===== config.mk =====
export PLATFORM = asap7
export DESIGN_NAME = reorder_buffer
export DESIGN_NICKNAME = d
export VERILOG_FILES = /design/src/rtl/tomasulo_pkg.sv /design/src/rtl/rob_ptr.sv /design/src/rtl/reorder_buffer.sv
export SDC_FILE = /design/constraint.sdc
export NUM_CORES = 1
export LEC_CHECK = 0
export ABC_AREA = 1
export ABC_CLOCK_PERIOD_IN_PS = 860
export BUFFER_PORTS_ARGS = -buffer_cell BUFx2_ASAP7_75t_R
export CAP_MARGIN = 20
export CORE_MARGIN = 1
export CORE_UTILIZATION = 62
export CORNER = WC
export DETAILED_ROUTE_END_ITERATION = 12
export PLACE_DENSITY = 0.83
export SYNTH_ARGS = -nofsm -noshare
export SYNTH_HDL_FRONTEND = slang
export SYNTH_SLANG_ARGS = --single-unit

===== constraint.sdc =====
# times in ps, capacitances in fF
create_clock -name clk1 -period 860 [get_ports clk1]
set_clock_uncertainty 15 [all_clocks]
set_input_delay 172 -clock clk1 [delete_from_list [all_inputs] [get_ports clk1]]
set_output_delay 172 -clock clk1 [all_outputs]
set_load 5 [all_outputs]

===== src/rtl/tomasulo_pkg.sv =====
// Shared definitions for the tomasulo core: opcode encodings, reorder
// buffer geometry and opcode classification helpers.
package tomasulo_pkg;

    localparam int ROB_DEPTH = 8;
    localparam int ROB_TAG_W = 3;
    localparam int DATA_W    = 16;
    localparam int REG_W     = 4;
    localparam int FUNC_W    = 4;

    localparam logic [FUNC_W-1:0] OP_ADD   = 4'b0000;
    localparam logic [FUNC_W-1:0] OP_SUB   = 4'b0001;
    localparam logic [FUNC_W-1:0] OP_MUL   = 4'b0010;
    localparam logic [FUNC_W-1:0] OP_DIV   = 4'b0011;
    localparam logic [FUNC_W-1:0] OP_LOAD  = 4'b0100;
    localparam logic [FUNC_W-1:0] OP_STORE = 4'b0101;
    localparam logic [FUNC_W-1:0] OP_BEQ   = 4'b0110;
    localparam logic [FUNC_W-1:0] OP_BNEQ  = 4'b0111;

    // Arithmetic ops and loads write an architectural register at retire.
    function automatic logic is_reg_write(input logic [FUNC_W-1:0] func);
        return func <= OP_LOAD;
    endfunction

    function automatic logic is_store(input logic [FUNC_W-1:0] func);
        return func == OP_STORE;
    endfunction

    function automatic logic is_branch(input logic [FUNC_W-1:0] func);
        return (func == OP_BEQ) || (func == OP_BNEQ);
    endfunction

endpackage


===== src/rtl/rob_ptr.sv =====
// Wrap-around ring pointer used for the reorder buffer head and tail.
// Clear has priority over increment; the pointer wraps naturally because
// the ring depth is a power of two.
module rob_ptr #(
    parameter int W = 3
) (
    input  logic         clk_i,
    input  logic         rst_i,
    input  logic         inc_i,
    input  logic         clr_i,
    output logic [W-1:0] ptr_o
);

    logic [W-1:0] ptr_q;
    logic [W-1:0] ptr_d;

    // Next pointer value: clear, advance, or hold.
    always_comb begin
        // NOTE: every combinational output gets a default first so no path leaves it unassigned (no latch).
        ptr_d = ptr_q;
        if (clr_i) begin
            ptr_d = '0;
        end else if (inc_i) begin
            ptr_d = ptr_q + W'(1);
        end
    end

    // Pointer register with synchronous reset.
    always_ff @(posedge clk_i) begin
        // NOTE: sequential state uses non-blocking assignments so all registers update together at the edge.
        if (rst_i) begin
            ptr_q <= '0;
        end else begin
            ptr_q <= ptr_d;
        end
    end

    assign ptr_o = ptr_q;

endmodule


===== src/rtl/reorder_buffer.sv =====
// Reorder buffer: allocates entries in program order from issue, collects
// results from the CDB, and retires the head entry once its result is in,
// driving register writes, store release and mispredict flush.
module reorder_buffer #(
    parameter int DEPTH  = tomasulo_pkg::ROB_DEPTH,
    parameter int TAG_W  = tomasulo_pkg::ROB_TAG_W,
    parameter int DATA_W = tomasulo_pkg::DATA_W,
    parameter int REG_W  = tomasulo_pkg::REG_W
) (
    input  logic                            clk1,
    input  logic                            rst,
    // allocation from issue
    input  logic                            alloc_valid,
    input  logic [tomasulo_pkg::FUNC_W-1:0] alloc_func,
    input  logic [REG_W-1:0]                alloc_rd,
    output logic                            alloc_ready,
    output logic [TAG_W-1:0]                alloc_tag,
    // result broadcast
    input  logic                            cdb_valid,
    input  logic [TAG_W-1:0]                cdb_tag,
    input  logic [DATA_W-1:0]               cdb_data,
    input  logic                            cdb_mispred,
    // operand lookup
    input  logic [TAG_W-1:0]                src_tag_a,
    input  logic [TAG_W-1:0]                src_tag_b,
    output logic                            src_rdy_a,
    output logic                            src_rdy_b,
    output logic [DATA_W-1:0]               src_data_a,
    output logic [DATA_W-1:0]               src_data_b,
    // retirement
    output logic                            commit_valid,
    output logic [REG_W-1:0]                commit_rd,
    output logic                            commit_wen,
    output logic [DATA_W-1:0]               commit_data,
    output logic [TAG_W-1:0]                commit_tag,
    output logic                            commit_store,
    output logic                            commit_flush,
    output logic [TAG_W:0]                  count
);

    import tomasulo_pkg::*;

    localparam logic [TAG_W:0] FULL_COUNT = (TAG_W+1)'(DEPTH);
    localparam logic [TAG_W:0] CNT_ONE    = {{TAG_W{1'b0}}, 1'b1};

    // entry state: valid is the only field that needs a known reset value
    logic [DEPTH-1:0]  valid_q;
    logic [DEPTH-1:0]  done_q;
    logic [DEPTH-1:0]  mispred_q;
    logic [FUNC_W-1:0] func_q [DEPTH];
    logic [REG_W-1:0]  rd_q   [DEPTH];
    logic [DATA_W-1:0] data_q [DEPTH];

    logic [TAG_W:0]    count_q;
    logic [TAG_W:0]    count_d;
    logic [TAG_W-1:0]  head;
    logic [TAG_W-1:0]  tail;

    logic              head_ready;
    logic [FUNC_W-1:0] head_func;
    logic              flush;
    logic              accept;
    logic              cdb_hit;
    logic              bypass_a;
    logic              bypass_b;

    // ---------------- head retirement ----------------
    assign head_ready = valid_q[head] & done_q[head];
    assign head_func  = func_q[head];
    assign flush      = head_ready & is_branch(head_func) & mispred_q[head];

    assign commit_valid = head_ready;
    assign commit_flush = flush;
    assign commit_wen   = head_ready & is_reg_write(head_func) & ~flush;
    assign commit_store = head_ready & is_store(head_func);
    assign commit_rd    = head_ready ? rd_q[head]   : '0;
    assign commit_data  = head_ready ? data_q[head] : '0;
    assign commit_tag   = head_ready ? head         : '0;

    // ---------------- allocation ----------------
    // Readiness looks only at the registered count, so a slot freed by a
    // commit becomes usable on the following cycle.
    assign alloc_ready = (count_q != FULL_COUNT) & ~flush;
    assign accept      = alloc_valid & alloc_ready;
    assign alloc_tag   = tail;
    assign count       = count_q;

    // A broadcast only lands on a live entry; a flush discards it.
    assign cdb_hit = cdb_valid & valid_q[cdb_tag] & ~flush;

    // ---------------- pointers ----------------
    rob_ptr #(.W(TAG_W)) u_head (
        .clk_i (clk1),
        .rst_i (rst),
        .inc_i (head_ready & ~flush),
        .clr_i (flush),
        .ptr_o (head)
    );

    rob_ptr #(.W(TAG_W)) u_tail (
        .clk_i (clk1),
        .rst_i (rst),
        .inc_i (accept),
        .clr_i (flush),
        .ptr_o (tail)
    );

    // Occupancy: +1 on accept, -1 on commit, cleared by a flush.
    always_comb begin
        count_d = count_q;
        if (flush) begin
            count_d = '0;
        end else if (accept && !head_ready) begin
            count_d = count_q + CNT_ONE;
        end else if (head_ready && !accept) begin
            count_d = count_q - CNT_ONE;
        end
    end

    // Occupancy register.
    always_ff @(posedge clk1) begin
        if (rst) begin
            count_q <= '0;
        end else begin
            count_q <= count_d;
        end
    end

    // Entry valid bits: set on allocation, cleared on retire, reset or flush.
    always_ff @(posedge clk1) begin
        if (rst) begin
            valid_q <= '0;
        end else if (flush) begin
            valid_q <= '0;
        end else begin
            if (accept) begin
                valid_q[tail] <= 1'b1;
            end
            if (head_ready) begin
                valid_q[head] <= 1'b0;
            end
        end
    end

    // Entry payload: written on allocation and on CDB writeback.
    always_ff @(posedge clk1) begin
        // NOTE: the payload array has no reset; it is only observed through valid, which is reset.
        if (accept) begin
            done_q[tail] <= 1'b0;
            func_q[tail] <= alloc_func;
            rd_q[tail]   <= is_reg_write(alloc_func) ? alloc_rd : '0;
        end
        if (cdb_hit) begin
            done_q[cdb_tag]    <= 1'b1;
            data_q[cdb_tag]    <= cdb_data;
            mispred_q[cdb_tag] <= cdb_mispred;
        end
    end

    // ---------------- operand lookup with CDB bypass ----------------
    assign bypass_a   = cdb_valid & (cdb_tag == src_tag_a);
    assign bypass_b   = cdb_valid & (cdb_tag == src_tag_b);
    assign src_rdy_a  = bypass_a | (valid_q[src_tag_a] & done_q[src_tag_a]);
    assign src_rdy_b  = bypass_b | (valid_q[src_tag_b] & done_q[src_tag_b]);
    assign src_data_a = bypass_a ? cdb_data : data_q[src_tag_a];
    assign src_data_b = bypass_b ? cdb_data : data_q[src_tag_b];

    // A second result for an entry that already has one indicates an
    // upstream tag bookkeeping error.
    cdb_to_done_entry : assert property (
        @(posedge clk1) disable iff (rst) !(cdb_hit && done_q[cdb_tag])
    );

endmodule


==> results summary, run 1 <==
Counting flops and latches in the post-synthesis netlist gives 229. The max-capacitance violation count is 0. Along the worst path, the maximum fanout reaches 36. The top-area cell type share of the netlist area came out at 31.7%. In the post-synthesis netlist, the biggest area contributors are DFFHQNx1, AO21x1, OAI21x1.

The wire length on M3 came out at 2720 µm. The worst setup path is captured at an output pin. The via count of the first global-routing pass is 15300. The cell count after synthesis came out at 1763. In this run, the number of DRC markers left after iteration 0 of detailed routing was 428. The sequential fraction of the synthesis area is 31.7%.

For the pin with the worst max-slew slack, the measured transition is between 200 and 250 ps. The worst hold slack came out at 60.8 ps. The total standard cell area after synthesis is 210 µm².

The total routing resource utilization after global routing is 15.7%. The final max-slew violation count is 0. The hold violation total from the final report is 0.

After synthesis, the mean cell area works out to between 0.1 and 0.15 µm². The path class of the tightest hold or removal check is register to register. The final net count is 1847. The layout filler cell count came out at 1761. The area taken by flip-flops and latches came out at roughly 67 µm². Relative to the synthesized area, the layout overhead comes to 5.71%. The full die area is 417 µm². The number of iterations in the first detailed-routing pass is 4. The number of synthesis warnings came out at 1. Entering global routing, the biggest net connects 60 pins. The compound-gate portion of the synthesized area came out at 45.0%. The number of clock sinks seen by CTS came out at 229. Of all cell types, the one taking the most synthesized area is DFFHQNx1. Sequential cells burn 46.6% of the power.

The post-layout total power came out at 0.757 mW. Routed signal wires occupy layers up through M5. The switching portion of total power is around 30%. The main combinational cell family by area after synthesis is compound AO/OA/AOI/OAI gates.

Yosys instantiated no cell more often than AO21x1. The total wire length after detailed routing came out at 5510 µm. The average via count per standard cell came out at 8.79.

For the worst setup path, the data arrival time is 658 ps. Detailed placement ended at an HPWL of 3660 µm. The leakage power summed over all cells came out at 2720 nW.

Among all flip-flop cells after synthesis, the most frequent one is DFFHQNx1. The minimum clock period came out at 845 ps. Of the cells placed in the final design, the portion with a size suffix greater than 1 is between 10% and 20%. The number of antenna cells inserted is 0. The number of buffers added on ports is ~110. Internal power comes to between 0.5 and 0.6 mW. By startpoint and endpoint, the worst setup path is classified as register to output pin. Across the VDD grid, the largest voltage drop is 1.25 mV. The area fraction in and, or, nand and nor cells after synthesis came out at a little over an eighth. The post-detailed-route count of antenna-violating nets came out at 0.

The relative contribution of the clock network to total power came out at 29.1%. The clock transition at the registers of the reported paths is 27 ps. The portion of total power attributed to combinational logic is 24.3%. The run finished with clean final reports. The fraction of registers with async set or reset after synthesis is 0%. The clock buffer count from CTS came out at 29. The TritonCTS clock tree is done. Counting instances in the post-synthesis netlist gives the leading cell types as AO21x1, OAI21x1, DFFHQNx1, NAND2x1, INVx1.

The final routed DRC violation total is 0. The vertical die dimension came out at 20.4 µm. Clock tree synthesis selected as its root buffer the cell BUFx4. The area inside the core boundary came out at ~330 µm².

The data required time of the critical path came out at 673 ps. The routed design uses just over 900 µm of M4 wire. After detailed routing, the average wire length per cell comes to 2.81 µm. The global placer's final weighted congestion is 0.613. The number of setup violations in the final report is 0. In this run the horizontal extent of the chip is between 20 and 25 µm. The adder and majority cell fraction of the synthesized area came out at less than 1%. The first global-routing pass estimated 8320 µm of wire.

Of the available clock period, the critical path in the final layout requires between 90% and 100%. CTS built an H-tree with a depth of 1. The sort of element at the start of the critical path is a register. In this run, distinct cell masters in the synthesized netlist total 32. The wire length on M2 came out at between 1500 and 2000 µm. The floorplan has 67 rows. For this configuration, the core starts out at a cell density of a little under two thirds. Based on the critical path, the design can be clocked at up to 1180 MHz. The number of vias in the routed layout came out at around 17000. For this design the total switching power over the nets is 0.226 mW.

The worst pin sits at a relative slew slack of 23.3%. Summing the areas of all xor and xnor instances in the mapped netlist gives 0.381% of the synthesized area. The later pin in the worst-skew pair is clocked with a latency of 154 ps. After global routing the overflow that remains totals 0. For this design the ratio of total power to cell area is between 3000 and 4000 mW/mm². The area taken by multi-input logic gates is ~120 µm².

Counting every net in the synthesized netlist gives 1802. The deepest clock path buffer count came out at 3. The final total negative setup slack came out at 0 ps.

The number of I/O pins came out at 107.
-- through the flow --
stage | utilization (%) | area (µm²) | std cells | setup slack, ps
floorplan | - | 210 | 1763 | 132
CTS | 66.8 | 222 | 1956 | 2.23
global route | 67.0 | 222 | 1962 | -0.607
global placement | 64.5 | 214 | 1905 | 95.7
detailed placement | 64.5 | 214 | 1905 | 82.5
finish | 67.0 | 222 | 1962 | 14.5
-- cells by family (layout without fill, tap and decap cells) --
kind of cell	after synthesis	count (layout)
xor+xnor	5	5
buf+inv	295	360
flops	229	229
compound gates	918	918
simple gates	315	315
fa+ha+maj	1	1
-- path summary, 6_finish.rpt --
check	startpoint	cells after the start	slack, ps	to
min reg2reg	func_q[3][0]$_DFFE_PP_	1	61	func_q[3][0]$_DFFE_PP_
min	func_q[3][0]$_DFFE_PP_	1	61	func_q[3][0]$_DFFE_PP_
max reg2reg	register	13	64	data_q[2][7]$_DFFE_PP_
max	register	7	15	commit_data[15]
-- registers in the layout, summed over array words and instances, names as in the netlist, named ones only --
signal,cells
valid_q,8
rd_q,32
data_q,128
u_tail.ptr_o,3
mispred_q,8
done_q,8
func_q,32
count,4
u_head.ptr_o,3
-- metal layers --
metal	GRT usage, %	vias up
M6	0	0
M4	3.58	231
M5	3.44	0
M3	33.2	1676
M1	-	6216
M2	35.9	9128
M7	0	-
-- placed cells by master (no fill, tap or decap), types with 3 or more instances in the layout --
cell type and instances:
NOR2x2 8, BUFx10 4, AO221x1 3, OR3x1 41
AO21x1 418, BUFx4 3, OR2x2 4, INVx3 7
AND3x1 48, DFFHQNx2 3, OAI21x1 296, OA21x2 87
BUFx3 15, NAND2x2 13, XOR2x2 5, AOI21x1 47
BUFx2 145, BUFx8 26, BUFx5 3, BUFx6f 5
INVx1 133, AND2x2 14, AO32x1 32, INVx2 7
DFFHQNx1 224, NOR2x1 35, OAI22x1 32, NAND2x1 149
BUFx4f 7
-- power groups by stage --
stage / clock network [mW] / registers, mW / logic (mW)
after floorplan: 0 / 0.356 / 0.160
after global placement: 0 / 0.360 / 0.179
after detailed placement: 0 / 0.361 / 0.182
after CTS: 0.219 / 0.353 / 0.182
after global routing: 0.228 / 0.355 / 0.191
final: 0.220 / 0.353 / 0.184
-- area by class of cell --
| cell class | instances | area share (%) |
|---|---|---|
| Timing Repair inverter | 1 | 0.0393 |
| Sequential cell | 229 | 30.1 |
| Multi-Input combinational cell | 1239 | 56.0 |
| Inverter | 147 | 3.09 |
| Timing Repair Buffer | 161 | 5.62 |
| Clock inverter | 3 | 0.0983 |
| Clock buffer | 48 | 3.32 |
| Tap cell | 134 | 1.76 |
-- worst max-delay path: stages, from the launching register on --
cell	delay, ps
DFFHQNx3	111
BUFx5	76
BUFx3	95
AO21x1	49
AO21x1	34
AO21x1	39
AOI21x1	28
BUFx2	53
-- timing repair --
item	in CTS	in global routing
gates resized for setup	11	6
hold buffers	0	0
setup buffers	0	5
endpoints found under the setup margin	23	22
pin swaps	0	1
gates cloned	0	1
(Power assumes the default switching activity.)
==> inputs of run 2 (changes only) <==
--- a/config.mk
+++ b/config.mk
@@ -5,7 +5,6 @@
 export SDC_FILE = /design/constraint.sdc
 export NUM_CORES = 1
 export LEC_CHECK = 0
-export ABC_AREA = 1
 export ABC_CLOCK_PERIOD_IN_PS = 860
 export BUFFER_PORTS_ARGS = -buffer_cell BUFx2_ASAP7_75t_R
 export CAP_MARGIN = 20
==> results summary, run 2 <==
The run finished with clean final reports. TritonCTS built the clock tree. The final routed DRC violation total came out at 0 (unchanged). The sequential fraction of the synthesis area is 31.6% (-0.12 points).

The number of I/O pins came out at 107 (unchanged). The fraction of registers with async set or reset after synthesis is 0% (unchanged). The number of setup violations in the final report came out at 0 (unchanged).

The deepest clock path buffer count was 3 (unchanged). The post-detailed-route count of antenna-violating nets is 0 (unchanged). Leaving out fill and tap cells, the most frequent cell in the layout is NAND2x1. The sum of overflow across all layers after global routing came out at 0 (unchanged).

The end-of-flow core utilization is 65.5% (-1.5 points). The commonest cells after synthesis are NAND2x1, AND3x1, OA211x2, DFFHQNx1, AO21x1. The first-pass GRT wire length came out at 8220 µm (-1.2%). The synthesized area divided by synthesized cell count came out at 0.113 µm² (-5.2%). The average via count per standard cell came out at 8.69 (-1.1%).

The endpoint identified for the worst register-to-register timing path is data_q[6][3]$_DFFE_PP_. Sorting the synthesized cells by area gives the leading types as DFFHQNx1, OA211x2, NAND2x1. The final max-slew violation count was 0 (unchanged). The portion of total power attributed to combinational logic came out at 24.6% (+0.3 points). The register-to-register path setup slack came to 75 ps (+11 ps). The number of vias in the routed layout is 17700 (+2.7%). The full die area is 419 µm² (+0.35%). The class of the most critical hold timing path is register to register. The clock transition at the registers of the reported paths was 24 ps (-3 ps). The relative contribution of the clock network to total power came out at 28.0% (-1.1 points).

The largest register by flop count is data_q. The part of the power in registers is 47.4% (+0.8 points). The switching portion of total power is 28.1% (-1.7 points). The cell count after synthesis is 1866 (+5.8%). The internal power of the cells was 0.527 mW (-0.41%). The number of synthesis warnings was 1 (unchanged).

CTS placed an instance of BUFx4 at the clock tree root. Setup repair after global routing left no endpoint under its margin. The wire length on M3 came out at 2690 µm (-1.1%).

The relative slew slack came to 14.3% (-9.0 points). STA classifies the critical path startpoint as a register. The depth of the worst register-to-register path came out at 10 (-3). The number of flip-flops in the largest register is 128 (unchanged). In the layout the commonest cells are NAND2x1, AND3x1, OA211x2, DFFHQNx1, AO21x1. The hold buffer count at CTS is 0 (unchanged). The leakage power summed over all cells is 2840 nW (+4.3%). The number of antenna cells inserted is 0 (unchanged). The arrival time of data at the critical path endpoint came out at 658 ps (about the same). The total standard cell area after synthesis was 211 µm² (+0.39%). The detailed placement HPWL came out at 3540 µm (-3.2%). The final net count is 1921 (+4.0%). The most used flip-flop cell after synthesis is DFFHQNx1.

The maximum number of pins on one net before global-route repair is 65 (+8.3%). The most common cell in the synthesized netlist is NAND2x1. The minimum clock period is 845 ps (-0.737 ps). The number of buffers added on ports is 106 (unchanged).

The data required time of the critical path came to 673 ps (about the same). The post-layout total power came out at 0.736 mW (-2.8%). The total length of routed M4 wires is 979 µm (+6.1%). For hold timing, the worst endpoint is done_q[6]$_DFF_P_. The wire length on M2 is 1680 µm (+0.96%). The number of levels the H-tree was split into is 1 (unchanged). The number of cells on the worst hold path came out at 1 (unchanged).

The clock insertion delay at the later pin of the skew report is 149 ps (-5 ps). The global placer's final weighted congestion came out at 0.604 (-1.5%). The highest attainable clock frequency came out at 1180 MHz (about the same). The net count after synthesis came out at 1905 (+5.7%). The area growth from synthesis to final layout is 4.86%.

The power per cell area is 3320 mW/mm² (-2.4%). In the final layout, the registers with the most flip-flops are data_q x128, func_q x32, rd_q x32. The layout cell share with drive strength beyond 1 came to 28.3% (+8.4 points).

The vertical die dimension is 20.5 µm (+0.18%). The total routing resource utilization after global routing is 15.5% (-0.18 points). The clock buffer count from CTS came out at 28 (-3.4%). In this run the most critical hold path is launched from done_q[6]$_DFF_P_. The top-area cell type share of the netlist area came out at 31.6% (-0.12 points).

The reported net switching power is 0.207 mW (-8.4%). The total wire length after detailed routing is 5520 µm (+0.18%). The share of the clock period used by the worst path after layout came to 98.2% (about the same). The final total negative setup slack is 0 ps (unchanged). The number of iterations in the first detailed-routing pass is 4 (unchanged). The cell count after placement came out at 1983 (+4.1%). The number of standard cells in the layout, taps in and fillers out came out at 2038 (+3.9%). The hold violation total from the final report is 0 (unchanged). The area inside the core boundary came out at 338 µm² (+1.8%). The starting density of the core came out at 62.5% (-0.87 points). The count of unique library cells instantiated by Yosys came out at 31 (-3.1%). The largest vdd supply drop is 1.36 mV (+9.0%). The worst setup path category is register to output pin. The actual slew at the worst max-slew pin is 274 ps (+28.8 ps).

The max-capacitance violation count came to 0 (unchanged). The die outline width came out at 20.5 µm (+0.18%). The routed length per instance is 2.71 µm (-3.6%). The detailed router's first-iteration violation count is 574 (+34%). STA classifies the critical path endpoint as an output pin. The number of clock sinks seen by CTS came to 229 (unchanged).

The number of rows in the core area is 68 (+1.5%). Summed over all instances, the cell type with the most area after synthesis is DFFHQNx1. The number of register bits inferred by synthesis came out at 229 (unchanged). The via count of the first global-routing pass is 15400 (+0.87%). The top fanout value on the critical path is 64 (+78%).
[run 2: changes by cell type after synthesis, moves of 23 or more]
cell	delta
AND3x1	+185
AND4x1	+26
AO21x1	-196
AO32x1	-32
BUFx2	+39
INVx1	+80
NAND2x1	+100
NOR2x1	-23
OA211x2	+232
OA21x2	-57
OAI21x1	-292
OAI22x1	-32
OR3x1	+87
[run 2: area by class of cell]
| type | instances | area (µm²) |
|---|---|---|
| clock buffers | 50 | 7.00 |
| fillers | 1826 | 117 |
| inverters | 219 | 9.68 |
| multi-input cells | 1240 | 121 |
| flip-flops and latches | 229 | 66.8 |
| well taps | 136 | 3.97 |
| repair buffers | 164 | 13.2 |
[run 2: worst max path at each step]
stage                                            start              to  slack, ps  cells after the start
after floorplan           u_head.ptr_o[0]$_SDFFE_PP0P_     alloc_ready         93                     11
after global placement                    src_tag_a[1]   src_data_a[8]        106                      8
after detailed placement                  src_tag_a[1]   src_data_a[8]        103                      8
after CTS                                     register  commit_data[9]          6                      7
after global routing      u_head.ptr_o[0]$_SDFFE_PP0P_     alloc_ready          2                      7
final                                         register  commit_data[4]         15                      6
[run 2: repair_timing]
item                       4_1_cts  5_1_grt
setup buffers                    3        2
resized for setup                3        5
pin swaps                        2        3
setup endpoints to repair       17       14
[run 2: power by group through the flow]
| stage | clock network [mW] | registers [mW] | logic [mW] |
|---|---|---|---|
| finish | 0.206 | 0.349 | 0.181 |
| CTS | 0.204 | 0.349 | 0.179 |
| detailed placement | 0 | 0.357 | 0.178 |
| global route | 0.212 | 0.351 | 0.189 |
| floorplan | 0 | 0.353 | 0.157 |
| global placement | 0 | 0.357 | 0.176 |
[run 2: per-stage QoR]
stage	cell area, µm²	hold slack [ps]	setup WS [ps]
floorplan	211	57.9	93.0
global placement	214	60.0	106
detailed placement	214	60.4	103
CTS	221	58.9	6.35
global route	222	53.3	1.83
finish	222	59.6	15.3
[run 2: cell families (layout without fill, tap and decap cells)]
| group | Yosys count | after routing | share of synthesized area [%] |
|---|---|---|---|
| simple gates | 691 | 691 | 29.3 |
| fa+ha+maj | 1 | 1 | 0.0966 |
| buf+inv | 397 | 433 | 11.2 |
| compound gates | 534 | 534 | 26.7 |
| xor+xnor | 14 | 14 | 1.06 |
| flops | 229 | 229 | 31.6 |
[run 2: routing by layer]
metal | GRT usage (%) | share of wire [%] | vias to the layer above
M7 | 0 | 0 | -
M2 | 35.4 | 31 | 9335
M6 | 0 | 0.036 | 0
M3 | 32.3 | 49 | 1709
M1 | - | - | 6471
M4 | 4.73 | 18 | 202
M5 | 2.98 | 3.0 | 3
[run 2: worst max-delay path, cell delays in order, from the launching register on]
cell	delay, ps
DFFHQNx3	131
BUFx3	65
BUFx6f	64
OA211x2	85
OR3x1	50
AND3x1	30
BUFx2	42
==> inputs of run 3 (changes only) <==
--- a/config.mk
+++ b/config.mk
@@ -6,13 +6,14 @@
 export NUM_CORES = 1
 export LEC_CHECK = 0
 export ABC_CLOCK_PERIOD_IN_PS = 860
-export BUFFER_PORTS_ARGS = -buffer_cell BUFx2_ASAP7_75t_R
 export CAP_MARGIN = 20
 export CORE_MARGIN = 1
-export CORE_UTILIZATION = 62
+export CORE_UTILIZATION = 64
 export CORNER = WC
 export DETAILED_ROUTE_END_ITERATION = 12
-export PLACE_DENSITY = 0.83
+export DONT_BUFFER_PORTS = 1
+export PLACE_DENSITY = 0.82
+export SETUP_SLACK_MARGIN = 5.0
 export SYNTH_ARGS = -nofsm -noshare
 export SYNTH_HDL_FRONTEND = slang
 export SYNTH_SLANG_ARGS = --single-unit
==> results summary, run 3 (synthesis results as in run 2) <==
The most frequent standard cell in the layout excluding fill and tap cells is NAND2x1. The final routed DRC violation total is 0 (unchanged). The run finished, with violations left. The top fanout value on the critical path came out at 100 (+56%). The checks that failed: negative setup slack. The relative contribution of the clock network to total power came out at 29.0% (+1.0 points). The global placer's final weighted congestion came out at 0.588 (-2.6%). The largest vdd supply drop came to 1.26 mV (-7.5%). The internal power of the cells came to 0.523 mW (-0.72%). Relative to the synthesized area, the layout overhead comes to 0.276%. The worst hold slack is 17.2 ps (-42.4 ps). The number of flip-flops in the largest register is 128 (unchanged). STA classifies the critical path endpoint as an output pin. The summed area of non-filler cells in the final layout is 212 µm² (-4.4%). The clock transition at the registers of the reported paths was 25 ps (about the same).

The switching portion of total power is 26.9% (-1.2 points). The data required time of the critical path came out at 673 ps (about the same). The register with the most flip-flops in the final layout is data_q. The share of the clock period used by the worst path after layout was 100% (+1.8 points). In the final layout, the registers with the most flip-flops are data_q x128, func_q x32, rd_q x32.

The number of iterations in the first detailed-routing pass came out at 4 (unchanged). Setup repair after global routing could not meet its margin everywhere. The portion of total power attributed to combinational logic is 22.5% (-2.1 points).

The sort of element at the start of the critical path is a register. The number of antenna cells inserted came out at 0 (unchanged). The actual slew at the worst max-slew pin came out at 306 ps (+31.3 ps). The layout filler cell count is 1732 (-5.1%). The number of vias in the routed layout came out at 17000 (-4.2%). The clock buffer count from CTS is 28 (unchanged). The number of setup violations in the final report came out at 1 (+1).

The average via count per standard cell is 8.91 (+2.4%). The standard cell with the maximum stage delay on the critical path is DFFHQNx3. The total length of routed M4 wires came out at 931 µm (-4.9%). The detailed placement HPWL is 3390 µm (-4.4%).

The min-delay analysis places its worst path in the category primary input to register. The number of levels the H-tree was split into came out at 1 (unchanged). The max-capacitance violation count came out at 0 (unchanged).

The post-layout total power is 0.719 mW (-2.3%). The hold buffer count at CTS came out at 0 (unchanged). The highest attainable clock frequency is 1160 MHz (-1.8%). The number of I/O pins came out at 107 (unchanged). The area inside the core boundary is 322 µm² (-4.6%).

The via count of the first global-routing pass was 14500 (-5.9%). The hold violation total from the final report came out at 0 (unchanged). The number of rows in the core area is 66 (-2.9%).

The detailed router's first-iteration violation count came out at 593 (+3.3%). The starting density of the core is 65.5% (+3.0 points). The full die area came out at 407 µm² (-2.8%). The TritonCTS clock tree is done. The wire length on M2 is 1700 µm (+0.95%).

The total wire length after detailed routing is 5430 µm (-1.6%). The layout cell share with drive strength beyond 1 came out at 23.2% (-5.1 points). The placement-stage cell area came out at 204 µm² (-4.5%). The deepest clock path buffer count came to 3 (unchanged).

The final max-slew violation count came to 0 (unchanged). The sum of overflow across all layers after global routing came out at 0 (unchanged). The root buffer cell is BUFx4. The final net count was 1795 (-6.6%). The routed length per instance came to 2.85 µm (+5.2%). The number of buffers added on ports is 0 (-100%). The largest stage delay on the critical path came to 149 ps (+19 ps). The power per cell area came out at 3390 mW/mm² (+2.1%). Traced cell by cell, the critical path runs through BUFx10 -> OA211x2 -> OR3x1 -> AND3x1. The die outline width is 20.2 µm (-1.4%). The number of clock sinks seen by CTS is 229 (unchanged). The part of the power in registers came out at 48.5% (+1.1 points). The post-detailed-route count of antenna-violating nets came out at 0 (unchanged). The critical path is of the register to output pin type. The vertical die dimension came out at 20.2 µm (-1.4%). The clock insertion delay at the later pin of the skew report came out at 146 ps (-3 ps). The wire length on M3 was 2660 µm (-0.97%). The minimum setup slack in the final design is -0.620 ps (-15.9 ps). The arrival time of data at the critical path endpoint is 674 ps (+16 ps).

The first-pass GRT wire length is 8060 µm (-1.9%). The end-of-flow core utilization came to 65.7% (+0.19 points). The total routing resource utilization after global routing came out at 15.6% (+0.037 points). The leakage power summed over all cells came to 2650 nW (-6.6%).

In the layout the commonest cells are NAND2x1, AND3x1, OA211x2, DFFHQNx1, AO21x1. The final total negative setup slack came to -0.620 ps (-0.620 ps). The reported net switching power is 0.194 mW (-6.4%). The maximum number of pins on one net before global-route repair is 137 (+110%). The relative slew slack is 4.48% (-9.8 points). The minimum clock period is 861 ps (+15.9 ps).
run 3: cell types whose count changed in the layout (fill, tap and decap cells not counted), sizes merged:
cell,previous run,this run
INV,219,222
BUF,214,84
run 3: metal layers:
layer / part of all wire (%) / global-route usage [%]
M7: 0 / 0
M6: 0 / 0
M3: 49 / 32.5
M4: 17 / 4.63
M2: 31 / 35.9
M5: 2.6 / 2.41
run 3: area by class of cell:
class	count	area (µm²)	area share [%]
inverters	219	9.65	4.56
clock buffers	46	6.93	3.27
repair buffers	38	3.43	1.62
flip-flops and latches	229	66.8	31.6
clock inverters	3	0.262	0.124
well taps	132	3.85	1.82
multi-input cells	1240	121	57.1
run 3: per-stage QoR:
stage / setup slack (ps) / std cells
floorplan: 93.0 / 1866
global placement: 141 / 1857
detailed placement: 138 / 1857
CTS: 8.10 / 1906
global route: 4.92 / 1907
finish: -0.620 / 1907
run 3: final timing paths:
| check | slack [ps] | cells after the start | start | endpoint |
|---|---|---|---|---|
| max | -0.6 | 4 | register | commit_data[7] |
| min | 17 | 1 | alloc_func[3] | func_q[6][3]$_DFFE_PP_ |
| max reg2reg | 128 | 9 | u_head.ptr_o[0]$_SDFFE_PP0P_ | done_q[5]$_DFF_P_ |
| min reg2reg | 60 | 1 | done_q[6]$_DFF_P_ | done_q[6]$_DFF_P_ |
run 3: critical path: cells and delay by family (launching register included):
| kind | cells | cell delay, ps |
|---|---|---|
| AO/OA/AOI/OAI | 1 | 103 |
| flip-flops | 1 | 149 |
| AND/OR/NAND/NOR | 2 | 116 |
| buffers and inverters | 1 | 74 |
run 3: power by group through the flow:
stage                     registers [mW]  logic [mW]  clock network (mW)
after floorplan                    0.353       0.157                   0
after global placement             0.357       0.157                   0
after detailed placement           0.357       0.159                   0
after CTS                          0.349       0.160               0.207
after global routing               0.351       0.168               0.216
final                              0.349       0.162               0.208
run 3: timing repair:
action                                  4_1_cts  5_1_grt
resized for setup                             1        5
setup buffers                                 0        1
endpoints found under the setup margin       20       19
